--- src/rtl/enc_spawn_scheduler_if.sv ---
// Handshake bundle between the encounter spawn scheduler and its surroundings.
// The scheduler takes the slave view; the driver of frame_start/hit takes the master view.
interface enc_spawn_scheduler_if;
    logic       frame_start;
    logic       hit;
    logic       spawn_enc1;
    logic       spawn_enc2;
    logic       spawn_enc3;
    logic [2:0] lane_busy;
    logic [7:0] spawn_total;

    modport master (
        output frame_start,
        output hit,
        input  spawn_enc1,
        input  spawn_enc2,
        input  spawn_enc3,
        input  lane_busy,
        input  spawn_total
    );

    modport slave (
        input  frame_start,
        input  hit,
        output spawn_enc1,
        output spawn_enc2,
        output spawn_enc3,
        output lane_busy,
        output spawn_total
    );
endinterface

--- src/rtl/enc_spawn_scheduler.sv ---
// Encounter spawn scheduler: decides, frame by frame, when and in which of the
// three lanes a new encounter appears. A free-running 16-bit Fibonacci LFSR
// supplies lane choice and gap jitter; every lane is blocked for LANE_HOLD
// frames after it spawns. A hit freezes everything until reset.
module enc_spawn_scheduler #(
    parameter logic [15:0] SEED          = 16'hACE1,
    parameter int unsigned MIN_GAP       = 30,
    parameter int unsigned GAP_RAND_BITS = 5,
    parameter int unsigned LANE_HOLD     = 90
) (
    input  logic                 clock,
    input  logic                 reset_n,
    enc_spawn_scheduler_if.slave bus
);

    // An all-zero seed would lock the LFSR, so it is promoted to 1.
    localparam logic [15:0] SEED_EFF  = (SEED == 16'h0000) ? 16'h0001 : SEED;
    localparam int unsigned MASK_INT  = (32'd1 << GAP_RAND_BITS) - 32'd1;
    localparam logic [7:0]  RAND_MASK = MASK_INT[7:0];
    localparam logic [9:0]  GAP_BASE  = MIN_GAP[9:0];
    localparam logic [7:0]  HOLD_LOAD = LANE_HOLD[7:0];

    typedef enum logic [1:0] {
        ST_WAIT,
        ST_PICK,
        ST_FIRE,
        ST_HALT
    } state_t;

    state_t          state;
    state_t          state_nxt;
    logic [15:0]     lfsr;
    logic            lfsr_fb;
    logic [9:0]      gap;
    logic [2:0][7:0] hold;
    logic [1:0]      lane_sel;
    logic [2:0]      spawn;
    logic [7:0]      total;
    logic            active;

    logic [1:0]      cand;
    logic [1:0]      probe [3];
    logic            probe_free;
    logic            pick_found;
    logic [1:0]      pick_lane;

    // Feedback taps and the "still running" qualifier; hit blocks the update on the same edge.
    always_comb begin
        lfsr_fb = lfsr[15] ^ lfsr[13] ^ lfsr[12] ^ lfsr[10];
        active  = (state != ST_HALT) && !bus.hit;
    end

    // Lane search: start at the random candidate, walk cand, cand+1, cand+2 (mod 3).
    always_comb begin
        cand       = (lfsr[1:0] == 2'd3) ? {1'b0, lfsr[2]} : lfsr[1:0];
        probe[0]   = cand;
        probe[1]   = (cand == 2'd2) ? 2'd0 : cand + 2'd1;
        probe[2]   = (cand == 2'd0) ? 2'd2 : cand - 2'd1;
        pick_found = 1'b0;
        pick_lane  = 2'd0;
        probe_free = 1'b0;
        for (int unsigned k = 0; k < 3; k++) begin
            case (probe[k])
                2'd0:    probe_free = (hold[0] == 8'd0);
                2'd1:    probe_free = (hold[1] == 8'd0);
                2'd2:    probe_free = (hold[2] == 8'd0);
                default: probe_free = 1'b0;
            endcase
            if (!pick_found && probe_free) begin
                pick_found = 1'b1;
                pick_lane  = probe[k];
            end
        end
    end

    // Next-state logic; hit overrides every other transition.
    always_comb begin
        state_nxt = state;
        case (state)
            ST_WAIT: if (bus.frame_start && gap <= 10'd1) state_nxt = ST_PICK;
            ST_PICK: state_nxt = pick_found ? ST_FIRE : ST_WAIT;
            ST_FIRE: state_nxt = ST_WAIT;
            default: state_nxt = ST_HALT;
        endcase
        if (bus.hit) state_nxt = ST_HALT;
    end

    // State register.
    always_ff @(posedge clock or negedge reset_n) begin
        if (!reset_n) state <= ST_WAIT;
        else          state <= state_nxt;
    end

    // Datapath: LFSR, gap counter, lane holds, spawn pulse and spawn count.
    always_ff @(posedge clock or negedge reset_n) begin
        if (!reset_n) begin
            lfsr     <= SEED_EFF;
            gap      <= GAP_BASE;
            hold     <= '0;
            lane_sel <= '0;
            spawn    <= '0;
            total    <= '0;
        end else begin
            spawn <= '0;
            if (active) begin
                lfsr <= {lfsr[14:0], lfsr_fb};
                // The FIRE load of a lane takes precedence over its frame decrement.
                for (int unsigned i = 0; i < 3; i++) begin
                    if (state == ST_FIRE && lane_sel == i[1:0]) begin
                        hold[i]  <= HOLD_LOAD;
                        spawn[i] <= 1'b1;
                    end else if (bus.frame_start && hold[i] != 8'd0) begin
                        hold[i] <= hold[i] - 8'd1;
                    end
                end
                case (state)
                    ST_WAIT: begin
                        if (bus.frame_start) gap <= (gap > 10'd1) ? gap - 10'd1 : '0;
                    end
                    ST_PICK: begin
                        if (pick_found) lane_sel <= pick_lane;
                        else            gap      <= 10'd1;
                    end
                    ST_FIRE: begin
                        gap <= GAP_BASE + {2'b00, lfsr[7:0] & RAND_MASK};
                        if (total != 8'hFF) total <= total + 8'd1;
                    end
                    default: ;
                endcase
            end
        end
    end

    assign bus.spawn_enc1  = spawn[0];
    assign bus.spawn_enc2  = spawn[1];
    assign bus.spawn_enc3  = spawn[2];
    assign bus.lane_busy   = {|hold[2], |hold[1], |hold[0]};
    assign bus.spawn_total = total;

endmodule

--- src/flat_wrapper.sv ---
// flat-port wrapper written by rule: the top's interface ports become plain ports
module enc_spawn_scheduler_flat 
#(
    parameter logic [15:0] SEED          = 16'hACE1,
    parameter int unsigned MIN_GAP       = 30,
    parameter int unsigned GAP_RAND_BITS = 5,
    parameter int unsigned LANE_HOLD     = 90
)
  (clock, reset_n, bus_frame_start, bus_hit, bus_spawn_enc1, bus_spawn_enc2, bus_spawn_enc3, bus_lane_busy, bus_spawn_total);
  enc_spawn_scheduler_if bus_i ();
  input  logic clock;
  input  logic reset_n;
  input wire logic [$bits(bus_i.frame_start)-1:0] bus_frame_start;
  input wire logic [$bits(bus_i.hit)-1:0] bus_hit;
  output wire logic [$bits(bus_i.spawn_enc1)-1:0] bus_spawn_enc1;
  output wire logic [$bits(bus_i.spawn_enc2)-1:0] bus_spawn_enc2;
  output wire logic [$bits(bus_i.spawn_enc3)-1:0] bus_spawn_enc3;
  output wire logic [$bits(bus_i.lane_busy)-1:0] bus_lane_busy;
  output wire logic [$bits(bus_i.spawn_total)-1:0] bus_spawn_total;
  assign bus_i.frame_start = bus_frame_start;
  assign bus_i.hit = bus_hit;
  assign bus_spawn_enc1 = bus_i.spawn_enc1;
  assign bus_spawn_enc2 = bus_i.spawn_enc2;
  assign bus_spawn_enc3 = bus_i.spawn_enc3;
  assign bus_lane_busy = bus_i.lane_busy;
  assign bus_spawn_total = bus_i.spawn_total;
  enc_spawn_scheduler #(.SEED(SEED), .MIN_GAP(MIN_GAP), .GAP_RAND_BITS(GAP_RAND_BITS), .LANE_HOLD(LANE_HOLD)) u_core (.clock(clock), .reset_n(reset_n), .bus(bus_i));
endmodule
--- config.mk ---
export PLATFORM = ihp-sg13g2
export DESIGN_NAME = enc_spawn_scheduler_flat
export DESIGN_NICKNAME = d
export VERILOG_FILES = /design/src/rtl/enc_spawn_scheduler_if.sv /design/src/rtl/enc_spawn_scheduler.sv /design/src/flat_wrapper.sv
export SDC_FILE = /design/constraint.sdc
export NUM_CORES = 1
export LEC_CHECK = 0
export BUFFER_PORTS_ARGS = -buffer_cell sg13g2_buf_4
export CORE_UTILIZATION = 25
export CTS_BUF_LIST = sg13g2_buf_8 sg13g2_buf_16
export DETAILED_ROUTE_END_ITERATION = 6
export PLACE_DENSITY_LB_ADDON = 0.15
export SYNTH_ARGS = -nofsm -noshare
export SYNTH_HDL_FRONTEND = slang
export SYNTH_SLANG_ARGS = --single-unit
export TNS_END_PERCENT = 5
--- constraint.sdc ---
create_clock -name clock -period 2.8 [get_ports clock]
set_clock_uncertainty 0.1 [all_clocks]
set_input_delay 0.7 -clock clock [delete_from_list [all_inputs] [get_ports clock]]
set_output_delay 0.7 -clock clock [all_outputs]
set_load 0.005 [all_outputs]
After elaboration in Yosys (flattened, before gate mapping). Cells that the tools add are included. Widths: inputs -> output; s select.

$add $sub $neg: 8. Order comparisons: 2. Equal/unequal tests: 16. Mux-type cells: 30. Bitwise logic cells: 3. Reductions and logical operators: 37.

Operator list (number): $mux 8 (6); $mux 10 (3); $pmux 10 s3 (1); $logic_not 8->1 (3); $reduce_bool 8->1 (3); $reduce_or 8->1 (3); $sub 8x1->8 const B (3); $mux 2 (9); $eq 2x2->1 const B (6); $eq 2x1->1 const B (5); $gt 10x1->1 const B (1); $le 10x1->1 const B (1); $logic_and 1x1->1 (10); $logic_not 2->1 (5); $sub 10x1->10 const B (1); $pmux 1 s3 (3); $add 8x1->8 const B (1); $ne 8x8->1 const B (1); $add 5x5->6 const A (1); $mux 1 (6); $ne 2x2->1 const B (3); $pmux 2 s3 (1); $reduce_and 2->1 (3); $reduce_and 3->1 (2); 9 further kinds (15).

Register bits: 65. Input port bits: 4. Output and inout port bits: 14.

Longest topological paths before layout. Gate-level depths: netlist of run 1.

Depth after elaboration: 14. Gate-level depth with buffers: 8. Depth with buffers taken out: 6.

Worst setup path after synthesis of run 1. OpenSTA, ideal clock, no wires.

Kind: input -> register. Start: in bus_hit. End: reg u_core.gap[6]. Setup time: 0.117 ns. Arrival time: 1.513 ns. Data required time: 2.583 ns. Setup slack: 1.070 ns. Stages on the path: 8. Path buffers: 3. Cells stage by stage: buf_4 a21o_1 buf_4 a221oi_1 a21o_1 buf_8 and3_1 a21o_1.

Cells in the longest elaborated chain, start to end: 3.

Ends and longest elaborated chain: start: declaration (RTL line flat_wrapper.sv:14) `input wire logic [$bits(bus_i.hit)-1:0] bus_hit;`; $logic_not 1->1 (RTL line enc_spawn_scheduler.sv:50) `active = (state != ST_HALT) && !bus.hit;`; $logic_and 1x1->1 (RTL line enc_spawn_scheduler.sv:50); $reduce_and 4->1 (no line); end signal: assignment (RTL line enc_spawn_scheduler.sv:118) `if (bus.frame_start) gap <= (gap > 10'd1) ? gap - 10'd1 : '0;`; end signal: assignment (RTL line enc_spawn_scheduler.sv:125) `gap <= GAP_BASE + {2'b00, lfsr[7:0] & RAND_MASK};`; end: declaration (RTL line enc_spawn_scheduler.sv:34) `logic [9:0] gap;`.

Every way passes these cells. A chain may end at the register's enable or synchronous reset.

Final worst setup path of run 1.
Start: reg u_core.hold[16] in the netlist's numbering. End: out bus_lane_busy[2].

Cells in the longest elaborated chain, start to end: 1.

Ends and longest elaborated chain: start: declaration (RTL line enc_spawn_scheduler.sv:35) `logic [2:0][7:0] hold;`; start signal: indexed assignment (RTL line enc_spawn_scheduler.sv:113) `hold[i] <= hold[i] - 8'd1;`; $reduce_or 8->1 (RTL line enc_spawn_scheduler.sv:137) `assign bus.lane_busy = {|hold[2], |hold[1], |hold[0]};`; end: declaration (RTL line flat_wrapper.sv:18) `output wire logic [$bits(bus_i.lane_busy)-1:0] bus_lane_busy;`.

Every way passes these cells.

==> metrics.cfg, run 1 <==
[drt]
dr.pass1.iters = 4
dr_wl_metal4_um = 180
drc = 0
dr_wl_metal3_um = 4940
wl_metal2_um = 5570
wl_per_cell_um = 25.6
num_vias = 2664
drt_iter0_markers = 153
ant_nets = 0
vias_per_cell = 6.39
wl_um = 10700

[synthesis]
syn-num-nets = 360
synth_top_area_share_pct = 52.9
syn_avg_cell_area_sq_um = 16.9
yosys.area.top_type = dfrbpq_1
yosysSeqAreaShare_pct = 52.9
ys_warn_count = 1
synth-simple-area-share_pct = 20.6
syn_area_sq_um = 6010
synth_xor_area_share_pct = 1.69
synth_compound_area_share_pct = 17.7
synth_comb_area_leader = simple AND/OR/NAND/NOR gates
synthTopCellsByArea = dfrbpq_1 53%, o21ai_1 9.4%, nand2_1 3.1%, nor2_1 3.1%, a21oi_1 3.0%
synth_mux_area_share_pct = 2.72
syn_inst = 356
synth.distinct_cells = 34
ys_ff_latch = 65

[sta]
period_needed_ns = 1.97
rsz0062_at_grt = no
fin_crit_sh_pct = 70.4
setup_viol = 0
setup_tns_ns = 0
drv_fanout = 1
hold_viol = 0
max_freq_mhz = 507
drv_slew = 0
slew_headroom_pct = 82.5
worstMarginPinSlew_ns = 0.438

[setup_path]
cp.arrival_ns = 1.17
slowest_stage = nor4_2
reg2reg_slack_ns = 1.21
path_class = flip-flop to primary output
critPathCaptureType = primary output
r2r-start = u_core.state[1]
path_cells = nor4_2, nand2_2, buf_4
slowest_delay_ns = 0.30
crit_path_max_fanout = 7
r2r-end = u_core.hold[10]
crit_required_ns = 2.00
crit_path_start_kind = flip-flop
reg2reg_depth = 5

[power_and_ir_drop]
pwr_density_cell_nw_per_um2 = 522
ir_worst_vdd_mv = 6.24
total_leakage_power_nw = 1060

[final_layout]
insertedDiodeCount = 0
layout-drive-gt1-share_pct = 11.0
instances_no_fill = 417
fill_cells = 1540
final_common_cell = dfrbpq_1
final_area_sq_um = 7120
final_cell_mix = 65 x dfrbpq_1, 62 x o21ai_1, 40 x inv_1
nets = 408
area_growth_pct = 18.3
post-route-util_pct = 30.5

[global_routing]
antenna_found_initial = 0
grt_overflow = 0
grtUsageTotal_pct = 4.28
grt_start_max_net_pins = 17
grt_pass1_wl_um = 17500
grt_pass1_vias = 2806

[clock_network]
holdBufCountCts = 0
numCtsBuffers = 17
clock_latency_ns = 0.29
path_clk_slew_ns = 0.03
cts_setup_buffers = 0
cts_resized = 0
htreeDepth = 4
cts-root-buf = buf_8
clockBufferDepth = 2
cts.sinks = 65
cts_tree = done

[place]
placedInstanceArea_sq_um = 6290
place_inst = 385
portBuffers = 17
dp_hpwl_um = 7980
gp_congestion = 0.442

[floorplanning]
dieWidth_um = 190
row_count = 40
taps = 0
ioPinCount = 18
dieArea_sq_um = 36100
die_h_um = 190
core_sq_um = 23400
initial_utilization_pct = 25.7

[flow_run]
maxCapViolCount = 0

[hold_path]
worstHoldEndpoint = u_core.hold[23]
min-delay-start = u_core.hold[23]
hold_path_class = flip-flop to flip-flop
hold_depth = 2

[outcome]
status = finished, violations left
violations = max-fanout violations

==> worst max-delay path by stage <==
stage	startpoint	slack, ns	to
2_1_floorplan	bus_hit	1.07	u_core.gap[6]
3_3_place_gp	bus_hit	0.73	u_core.hold[3]
3_5_place_dp	bus_hit	0.70	u_core.hold[10]
4_1_cts	u_core.hold[1]	0.81	bus_lane_busy[0]
5_1_grt	u_core.hold[16]	0.70	bus_lane_busy[2]
6_report	u_core.hold[16]	0.83	bus_lane_busy[2]
==> metal layers <==
layer | track usage, % | part of all wire (%)
Metal2 | 10.5 | 52
Metal3 | 7.00 | 46
Metal4 | 0 | 1.7
Metal5 | 0 | 0
==> cell type report <==
type | count | area [sq um] | area share (%)
flip-flops and latches | 65 | 3180 | 44.7
multi-input cells | 257 | 2570 | 36.0
clock buffers | 17 | 749 | 10.5
repair buffers | 38 | 401 | 5.63
inverters | 25 | 136 | 1.91
clock inverters | 15 | 81.6 | 1.15
==> logic make-up (layout without fill, tap and decap cells) <==
logic type | after synthesis | after routing
and+or+nand+nor | 133 | 133
muxes | 9 | 9
xor gates and xnor gates | 7 | 7
AOI/OAI and AO/OA | 108 | 108
buffers and inverters | 34 | 95
DFF | 65 | 65
==> power by group <==
group | switching (mW) | internal (mW)
Combinational | 0.337 | 0.278
Clock | 0.342 | 0.869
Sequential | 0.190 | 1.70
Total | 0.869 | 2.85
==> metrics by stage <==
stage	total power, mW	hold WS (ns)	setup WS [ns]
global placement	2.52	0.160	0.734
CTS	3.75	0.168	0.813
floorplan	2.32	0.145	1.07
detailed placement	2.52	0.158	0.696
global route	3.91	0.185	0.701
finish	3.72	0.170	0.829
==> registers in the layout, summed over array words and instances, names as in the netlist <==
name	flops
u_core.lane_sel	2
u_core.state	2
u_core.gap	10
u_core.bus.spawn_total	8
u_core.spawn	3
u_core.lfsr	16
u_core.hold	24
==> synth_stat cells <==
| library cell | number |
|---|---|
| nand2b_1 | 12 |
| or3_1 | 3 |
| buf_8 | 3 |
| o21ai_1 | 62 |
| a21o_1 | 14 |
| nor2_2 | 1 |
| nor4_1 | 6 |
| a22oi_1 | 9 |
| a21oi_2 | 1 |
| nand3_1 | 9 |
| nand2_2 | 1 |
| inv_1 | 25 |
| nor2b_1 | 4 |
| or2_2 | 2 |
| mux2_1 | 9 |
| nand3b_1 | 6 |
| nor2_1 | 26 |
| xnor2_1 | 5 |
| buf_4 | 2 |
| nor4_2 | 4 |
| a221oi_1 | 2 |
| and2_1 | 4 |
| nand4_1 | 1 |
| buf_1 | 4 |
| nor3_1 | 20 |
| dfrbpq_1 | 65 |
| or2_1 | 4 |
| or4_1 | 1 |
| a21oi_1 | 20 |
| nand2_1 | 26 |
| nor3_2 | 1 |
| and3_1 | 1 |
| nand2b_2 | 1 |
| xor2_1 | 2 |
==> worst max-delay path, delay by kind of cell (launching register included) <==
family | cells | cell delay, ns
buffers and inverters | 1 | 0.13
flip-flops | 1 | 0.22
AND/OR/NAND/NOR | 2 | 0.53
Note: power is estimated with default switching activity, not from simulation.
==> run 2, diff against run 1 <==
Settings changed: ABC_AREA from default to 1.
Clock period 2.8 ns to 2 ns, I/O delays scaled along.
==> run 2 against run 1 <==
The flow still finishes with violations (max-fanout violations). Sequential power up 39%. Synthesized cell count up 5.3%. Hold slack worse by 0.0069 ns. Cell count up 5.0%. Wire length down 11%. Worst setup slack worse by 0.58 ns. Final area down 0.15%. Clock power up 41%. Power up 40%. Utilization up 0.14 points. Non-clock buffer count down 3. Via count down 6.5%. Critical endpoint is now bus_lane_busy[0]. Largest cell class unchanged. Highest routed layer unchanged.
==> metrics.cfg, run 2 <==
[outcome]
status = finished, violations left
violations = max-fanout violations

[sta]
drv_slew = 0  ; unchanged
hold_viol = 0  ; unchanged
drv_fanout = 1  ; unchanged
setup_viol = 0  ; unchanged
max_freq_mhz = 571
setup_tns_ns = 0  ; unchanged
rsz0062_at_grt = no
slew_headroom_pct = 88.4  ; +5.9 points
period_needed_ns = 1.75
setup_ws_ns = 0.250  ; -0.580 ns
fin_crit_sh_pct = 87.5
worstMarginPinSlew_ns = 0.290  ; -0.148 ns

[power_and_ir_drop]
seqPwrFrac_pct = 50.4  ; -0.5 points
pwr_density_cell_nw_per_um2 = 731  ; +40%
p_clk_share_pct = 32.8  ; +0.2 points
p_switching_mw = 1.17  ; +35%
switching_share_pct = 22.6  ; -0.76 points
pwr-share-comb_pct = 16.7  ; +0.2 points
cellInternalPower_mw = 4.02  ; +41%
ir_worst_vdd_mv = 18.2  ; +190%
total_leakage_power_nw = 1050  ; -1.1%

[flow_run]
maxCapViolCount = 0  ; unchanged

[synthesis]
synth_compound_area_share_pct = 10.9  ; -6.7 points
synth.top_cells.by_count = 65 x dfrbpq_1, 48 x nand2_1, 47 x inv_1
syn_area_sq_um = 5940  ; -1.3%
syn-num-nets = 379  ; +5.3%
synth-simple-area-share_pct = 23.2  ; +2.6 points
synth_most_common_cell = dfrbpq_1
yosysSeqAreaShare_pct = 53.6  ; +0.68 points
synthTopCellsByArea = dfrbpq_1 54%, nand2_1 5.9%, o21ai_1 5.7%, nor2_1 4.5%, inv_1 4.3%
synth_xor_area_share_pct = 4.64  ; +3.0 points
syn_avg_cell_area_sq_um = 15.8  ; -6.3%
yosys.area.top_type = dfrbpq_1
synth_top_area_share_pct = 53.6  ; +0.68 points
ys_warn_count = 1  ; unchanged
ys_ff_latch = 65  ; unchanged
synth_mux_area_share_pct = 1.83  ; -0.88 points
syn_inst = 375  ; +5.3%
ys.flop_type = dfrbpq_1
synth.distinct_cells = 28  ; -18%
synth_comb_area_leader = simple AND/OR/NAND/NOR gates

[drt]
drc = 0  ; unchanged
wl_per_cell_um = 21.6  ; -16%
wl_um = 9470  ; -11%
vias_per_cell = 5.69  ; -11%
num_vias = 2492  ; -6.5%
wl_metal2_um = 5140  ; -7.6%
drt_iter0_markers = 70  ; -54%
ant_nets = 0  ; unchanged
dr_wl_metal3_um = 4240  ; -14%
dr.pass1.iters = 4  ; unchanged
dr_wl_metal4_um = 91  ; -49%

[final_layout]
final_area_sq_um = 7110  ; -0.15%
reg.largest.list = u_core.hold (24), u_core.lfsr (16), u_core.gap (10)
fill_cells = 1562  ; +1.4%
nets = 429  ; +5.1%
layout-drive-gt1-share_pct = 14.8  ; +3.8 points
final_common_cell = dfrbpq_1
instances_no_fill = 438  ; +5.0%
post-route-util_pct = 30.6  ; +0.14 points
largest_register_ffs = 24  ; unchanged
top_register = u_core.hold
final_cell_mix = 65 x dfrbpq_1, 62 x inv_1, 48 x nand2_1
insertedDiodeCount = 0  ; unchanged
area_growth_pct = 19.7

[clock_network]
cts_setup_buffers = 0  ; unchanged
cts-root-buf = buf_8
holdBufCountCts = 0  ; unchanged
htreeDepth = 4  ; unchanged
numCtsBuffers = 17  ; unchanged
clock_latency_ns = 0.30  ; about the same
cts.sinks = 65  ; unchanged
cts_tree = done
path_clk_slew_ns = 0.03  ; about the same
clockBufferDepth = 2  ; unchanged
cts_resized = 0  ; unchanged

[global_routing]
grtUsageTotal_pct = 3.83  ; -0.45 points
grt_start_max_net_pins = 17  ; unchanged
grt_overflow = 0  ; unchanged
antenna_found_initial = 0  ; unchanged
grt_pass1_wl_um = 15600  ; -10%
grt_pass1_vias = 2668  ; -4.9%

[setup_path]
critPathCaptureType = primary output
cp.arrival_ns = 1.15  ; -0.02 ns
crit_path_max_fanout = 4  ; -3
crit_path_start_kind = flip-flop
crit_required_ns = 1.40  ; -0.60 ns
path_class = flip-flop to primary output

[floorplanning]
dieArea_sq_um = 35800  ; -1.0%
ioPinCount = 18  ; unchanged
core_sq_um = 23200  ; -0.62%
row_count = 40  ; unchanged
die_h_um = 189  ; -0.52%
initial_utilization_pct = 25.6  ; -0.17 points
taps = 0  ; unchanged
dieWidth_um = 189  ; -0.52%

[place]
portBuffers = 17  ; unchanged
pre_cts_ws_ns = 0.287  ; -0.409 ns
dp_hpwl_um = 7230  ; -9.5%
place_inst = 406  ; +5.5%
gp_congestion = 0.443  ; +0.16%
placedInstanceArea_sq_um = 6280  ; -0.17%

[hold_path]
hold_path_class = flip-flop to flip-flop

[run 2: cell types whose count changed after synthesis, moves of 5 or more]
cell,before,now
a21o_1,14,3
inv_1,25,47
nand2_1,26,48
nand2_2,1,11
nand2b_1,12,2
nand3_1,9,17
nor2_1,26,37
nor2_2,1,9
nor2b_1,4,10
nor3_1,20,9
nor4_1,6,1
o21ai_1,62,37
xnor2_1,5,14
[run 2: kinds of logic after synthesis]
| kind of cell | after synthesis |
|---|---|
| and+or+nand+nor | 160 |
| DFF | 65 |
| muxes | 6 |
| buffers and inverters | 56 |
| xor gates and xnor gates | 19 |
| AOI/OAI and AO/OA | 69 |
[run 2: critical path, cell delays in order, from the launching register on]
cell and delay [ns]:
dfrbpq_1 0.20, nor2_2 0.09, nand2_2 0.09, nor3_2 0.13, inv_2 0.07, nor2_2 0.09
nand2_2 0.09, buf_4 0.09
[run 2: layout make-up]
class	count	area (sq um)	share of cell area, %
repair buffers	35	383	5.39
clock inverters	15	81.6	1.15
inverters	52	296	4.16
multi-input cells	254	2410	34.0
flip-flops and latches	65	3180	44.8
clock buffers	17	749	10.5
[run 2: path summary, 6_finish.rpt]
kind | end | start | cells past startpoint | slack [ns]
min in group asynchronous | u_core.gap[7] | reset_n | 1 | 0.30
max | bus_lane_busy[0] | u_core.hold[0] | 7 | 0.25
max reg2reg | u_core.gap[4] | u_core.hold[0] | 11 | 0.29
max in group asynchronous | u_core.hold[18] | reset_n | 3 | 1.04
min | u_core.lfsr[8] | u_core.lfsr[7] | 1 | 0.16
min reg2reg | u_core.lfsr[8] | u_core.lfsr[7] | 1 | 0.16
[run 2: power by group through the flow]
stage          combinational (mW)  clock (mW)  sequential, mW
6_report                    0.869        1.71            2.62
5_1_grt                     0.985        1.80            2.67
4_1_cts                     0.880        1.74            2.63
3_5_place_dp                0.877           0            2.64
3_3_place_gp                0.883           0            2.63
2_1_floorplan               0.669           0            2.58
[run 2: metrics by stage]
| stage | hold WS [ns] | total power, mW |
|---|---|---|
| after global placement | 0.155 | 3.52 |
| after CTS | 0.167 | 5.25 |
| after detailed placement | 0.157 | 3.51 |
| final | 0.163 | 5.19 |
| after global routing | 0.182 | 5.45 |
| after floorplan | 0.146 | 3.24 |
[run 2: layer usage]
| layer | up-vias | GRT usage, % | part of all wire, % |
|---|---|---|---|
| Metal5 | - | 0 | 0 |
| Metal4 | 0 | 0 | 0.96 |
| Metal3 | 26 | 6.41 | 45 |
| Metal2 | 1086 | 9.22 | 54 |
| Metal1 | 1380 | - | - |
==> run 3, diff against run 2 <==
Settings changed: ABC_AREA 1 to default.
==> run 3 against run 2 <==
The flow still finishes with violations (max-fanout violations). Via count rose by 8.5%. Wire length increased by 15%. Combinational power fell by 0.5%. Sequential cell count unchanged. Largest cell class unchanged.
==> metrics.cfg, run 3 (synthesis results as in run 1) <==
[global_routing]
grt_start_max_net_pins = 17  ; unchanged
grtUsageTotal_pct = 4.35  ; +0.51 points
grt_overflow = 0  ; unchanged
antenna_found_initial = 0  ; unchanged
grt_pass1_wl_um = 17900  ; +14%
grt_pass1_vias = 2765  ; +3.6%

[clock_network]
holdBufCountCts = 0  ; unchanged
cts.sinks = 65  ; unchanged
cts_resized = 0  ; unchanged
cts_setup_buffers = 0  ; unchanged
clockBufferDepth = 2  ; unchanged
cts-root-buf = buf_8
clock_latency_ns = 0.29  ; about the same
numCtsBuffers = 17  ; unchanged
path_clk_slew_ns = 0.03  ; about the same
cts_tree = done
htreeDepth = 4  ; unchanged

[final_layout]
final_common_cell = dfrbpq_1
insertedDiodeCount = 0  ; unchanged
largest_register_ffs = 24  ; unchanged
nets = 414  ; -3.5%
fill_cells = 1542  ; -1.3%
layout-drive-gt1-share_pct = 11.6  ; -3.3 points
final_cell_mix = 65 x dfrbpq_1, 62 x o21ai_1, 40 x inv_1
reg.largest.list = u_core.hold (24), u_core.lfsr (16), u_core.gap (10)
area_growth_pct = 19.2
post-route-util_pct = 30.7  ; +0.066 points
top_register = u_core.hold

[place]
gp_congestion = 0.443  ; +0.14%
dp_hpwl_um = 8050  ; +11%
portBuffers = 17  ; unchanged

[outcome]
violations = max-fanout violations
status = finished, violations left

[floorplanning]
initial_utilization_pct = 25.7  ; +0.17 points
taps = 0  ; unchanged
dieWidth_um = 190  ; +0.52%
row_count = 40  ; unchanged
die_h_um = 190  ; +0.52%
core_sq_um = 23400  ; +0.63%
dieArea_sq_um = 36100  ; +1.0%
ioPinCount = 18  ; unchanged

[sta]
rsz0062_at_grt = no
worstMarginPinSlew_ns = 0.449  ; +0.159 ns
setup_viol = 0  ; unchanged
fin_crit_sh_pct = 88.8  ; +1.3 points
max_freq_mhz = 563  ; -1.4%
hold_viol = 0  ; unchanged
drv_fanout = 1  ; unchanged
period_needed_ns = 1.78  ; +0.0256 ns
slew_headroom_pct = 82.1  ; -6.4 points
drv_slew = 0  ; unchanged
setup_tns_ns = 0  ; unchanged

[power_and_ir_drop]
total_power_mw = 5.23  ; +0.66%
seqPwrFrac_pct = 50.7  ; +0.3 points
cellInternalPower_mw = 3.99  ; -0.70%
p_clk_share_pct = 32.8  ; about the same
pwr-share-comb_pct = 16.6  ; about the same
p_switching_mw = 1.24  ; +5.3%
ir_worst_vdd_mv = 8.67  ; -53%
pwr_density_cell_nw_per_um2 = 729  ; -0.18%
switching_share_pct = 23.7  ; +1.0 points
total_leakage_power_nw = 1060  ; +0.98%

[hold_path]
min-delay-start = u_core.hold[23]
hold_path_class = flip-flop to flip-flop

[drt]
wl_per_cell_um = 25.8  ; +19%
drc = 0  ; unchanged
wl_um = 10900  ; +15%
dr.pass1.iters = 4  ; unchanged
ant_nets = 0  ; unchanged
vias_per_cell = 6.39  ; +12%
drt_iter0_markers = 135  ; +93%
num_vias = 2704  ; +8.5%

[setup_path]
path_cells = nor4_1, nand2_2, buf_4
slowest_stage = nor4_1
cp.arrival_ns = 1.18  ; +0.03 ns
r2r-start = u_core.state[1]
crit_path_max_fanout = 7  ; +3
path_class = flip-flop to primary output
crit_path_start_kind = flip-flop
startpoint = u_core.hold[20]
critPathCaptureType = primary output
crit_required_ns = 1.40  ; about the same
slowest_delay_ns = 0.32  ; +0.12 ns

[flow_run]
maxCapViolCount = 0  ; unchanged

-- run 3: changes by cell type in the layout (fill, tap and decap cells not counted), moves of 9 or more --
| cell | delta |
|---|---|
| nand2_1 | -22 |
| inv_1 | -22 |
| nand2_2 | -10 |
| nand2b_1 | +10 |
| xnor2_1 | -9 |
| nor2_1 | -11 |
| a21o_1 | +11 |
| nor3_1 | +11 |
| o21ai_1 | +25 |
-- run 3: final timing paths --
path / endpoint / slack (ns) / depth (start not counted)
setup reg to reg: u_core.hold[13] / 0.44 / 6
max in group asynchronous: u_core.lfsr[4] / 1.03 / 3
setup / recovery: bus_lane_busy[2] / 0.22 / 3
hold / removal: u_core.hold[23] / 0.16 / 2
min in group asynchronous: u_core.hold[3] / 0.45 / 2
hold reg to reg: u_core.hold[23] / 0.16 / 2
-- run 3: through the flow --
step	instance area (sq um)	setup WS, ns	hold WS [ns]	std cells
6_report	7170	0.224	0.163	423
5_1_grt	7170	0.103	0.183	423
4_1_cts	7170	0.220	0.166	423
3_5_place_dp	6340	0.331	0.157	391
3_3_place_gp	6340	0.335	0.160	391
2_1_floorplan	6010	0.470	0.145	356
-- run 3: power groups by stage --
stage          combinational [mW]  clock (mW)  sequential, mW
3_3_place_gp                0.869           0            2.66
4_1_cts                     0.871        1.75            2.66
3_5_place_dp                0.858           0            2.67
5_1_grt                     0.985        1.81            2.70
6_report                    0.865        1.71            2.65
2_1_floorplan               0.659           0            2.59
-- run 3: per-layer routing --
layer / up-vias / track usage [%] / part of all wire (%) / routed length [um]
Metal1: 1436 / - / - / -
Metal2: 1232 / 10.7 / 54 / 5860
Metal3: 36 / 7.08 / 45 / 4900
Metal4: 0 / 0 / 1.2 / 132
Metal5: - / 0 / 0 / 0
-- run 3: final cells by class --
class,instances,area [sq um],share of cell area (%)
clock buffers,17,749,10.5
clock inverters,15,81.6,1.14
inverters,25,136,1.90
multi-input cells,257,2570,35.8
flip-flops and latches,65,3180,44.4
repair buffers,44,450,6.28
-- run 3: worst max-delay path: cells and delay by family (launching register included) --
family                 cells  cell delay (ns)
buffers and inverters      1             0.13
DFF                        1             0.21
and+or+nand+nor            2             0.55
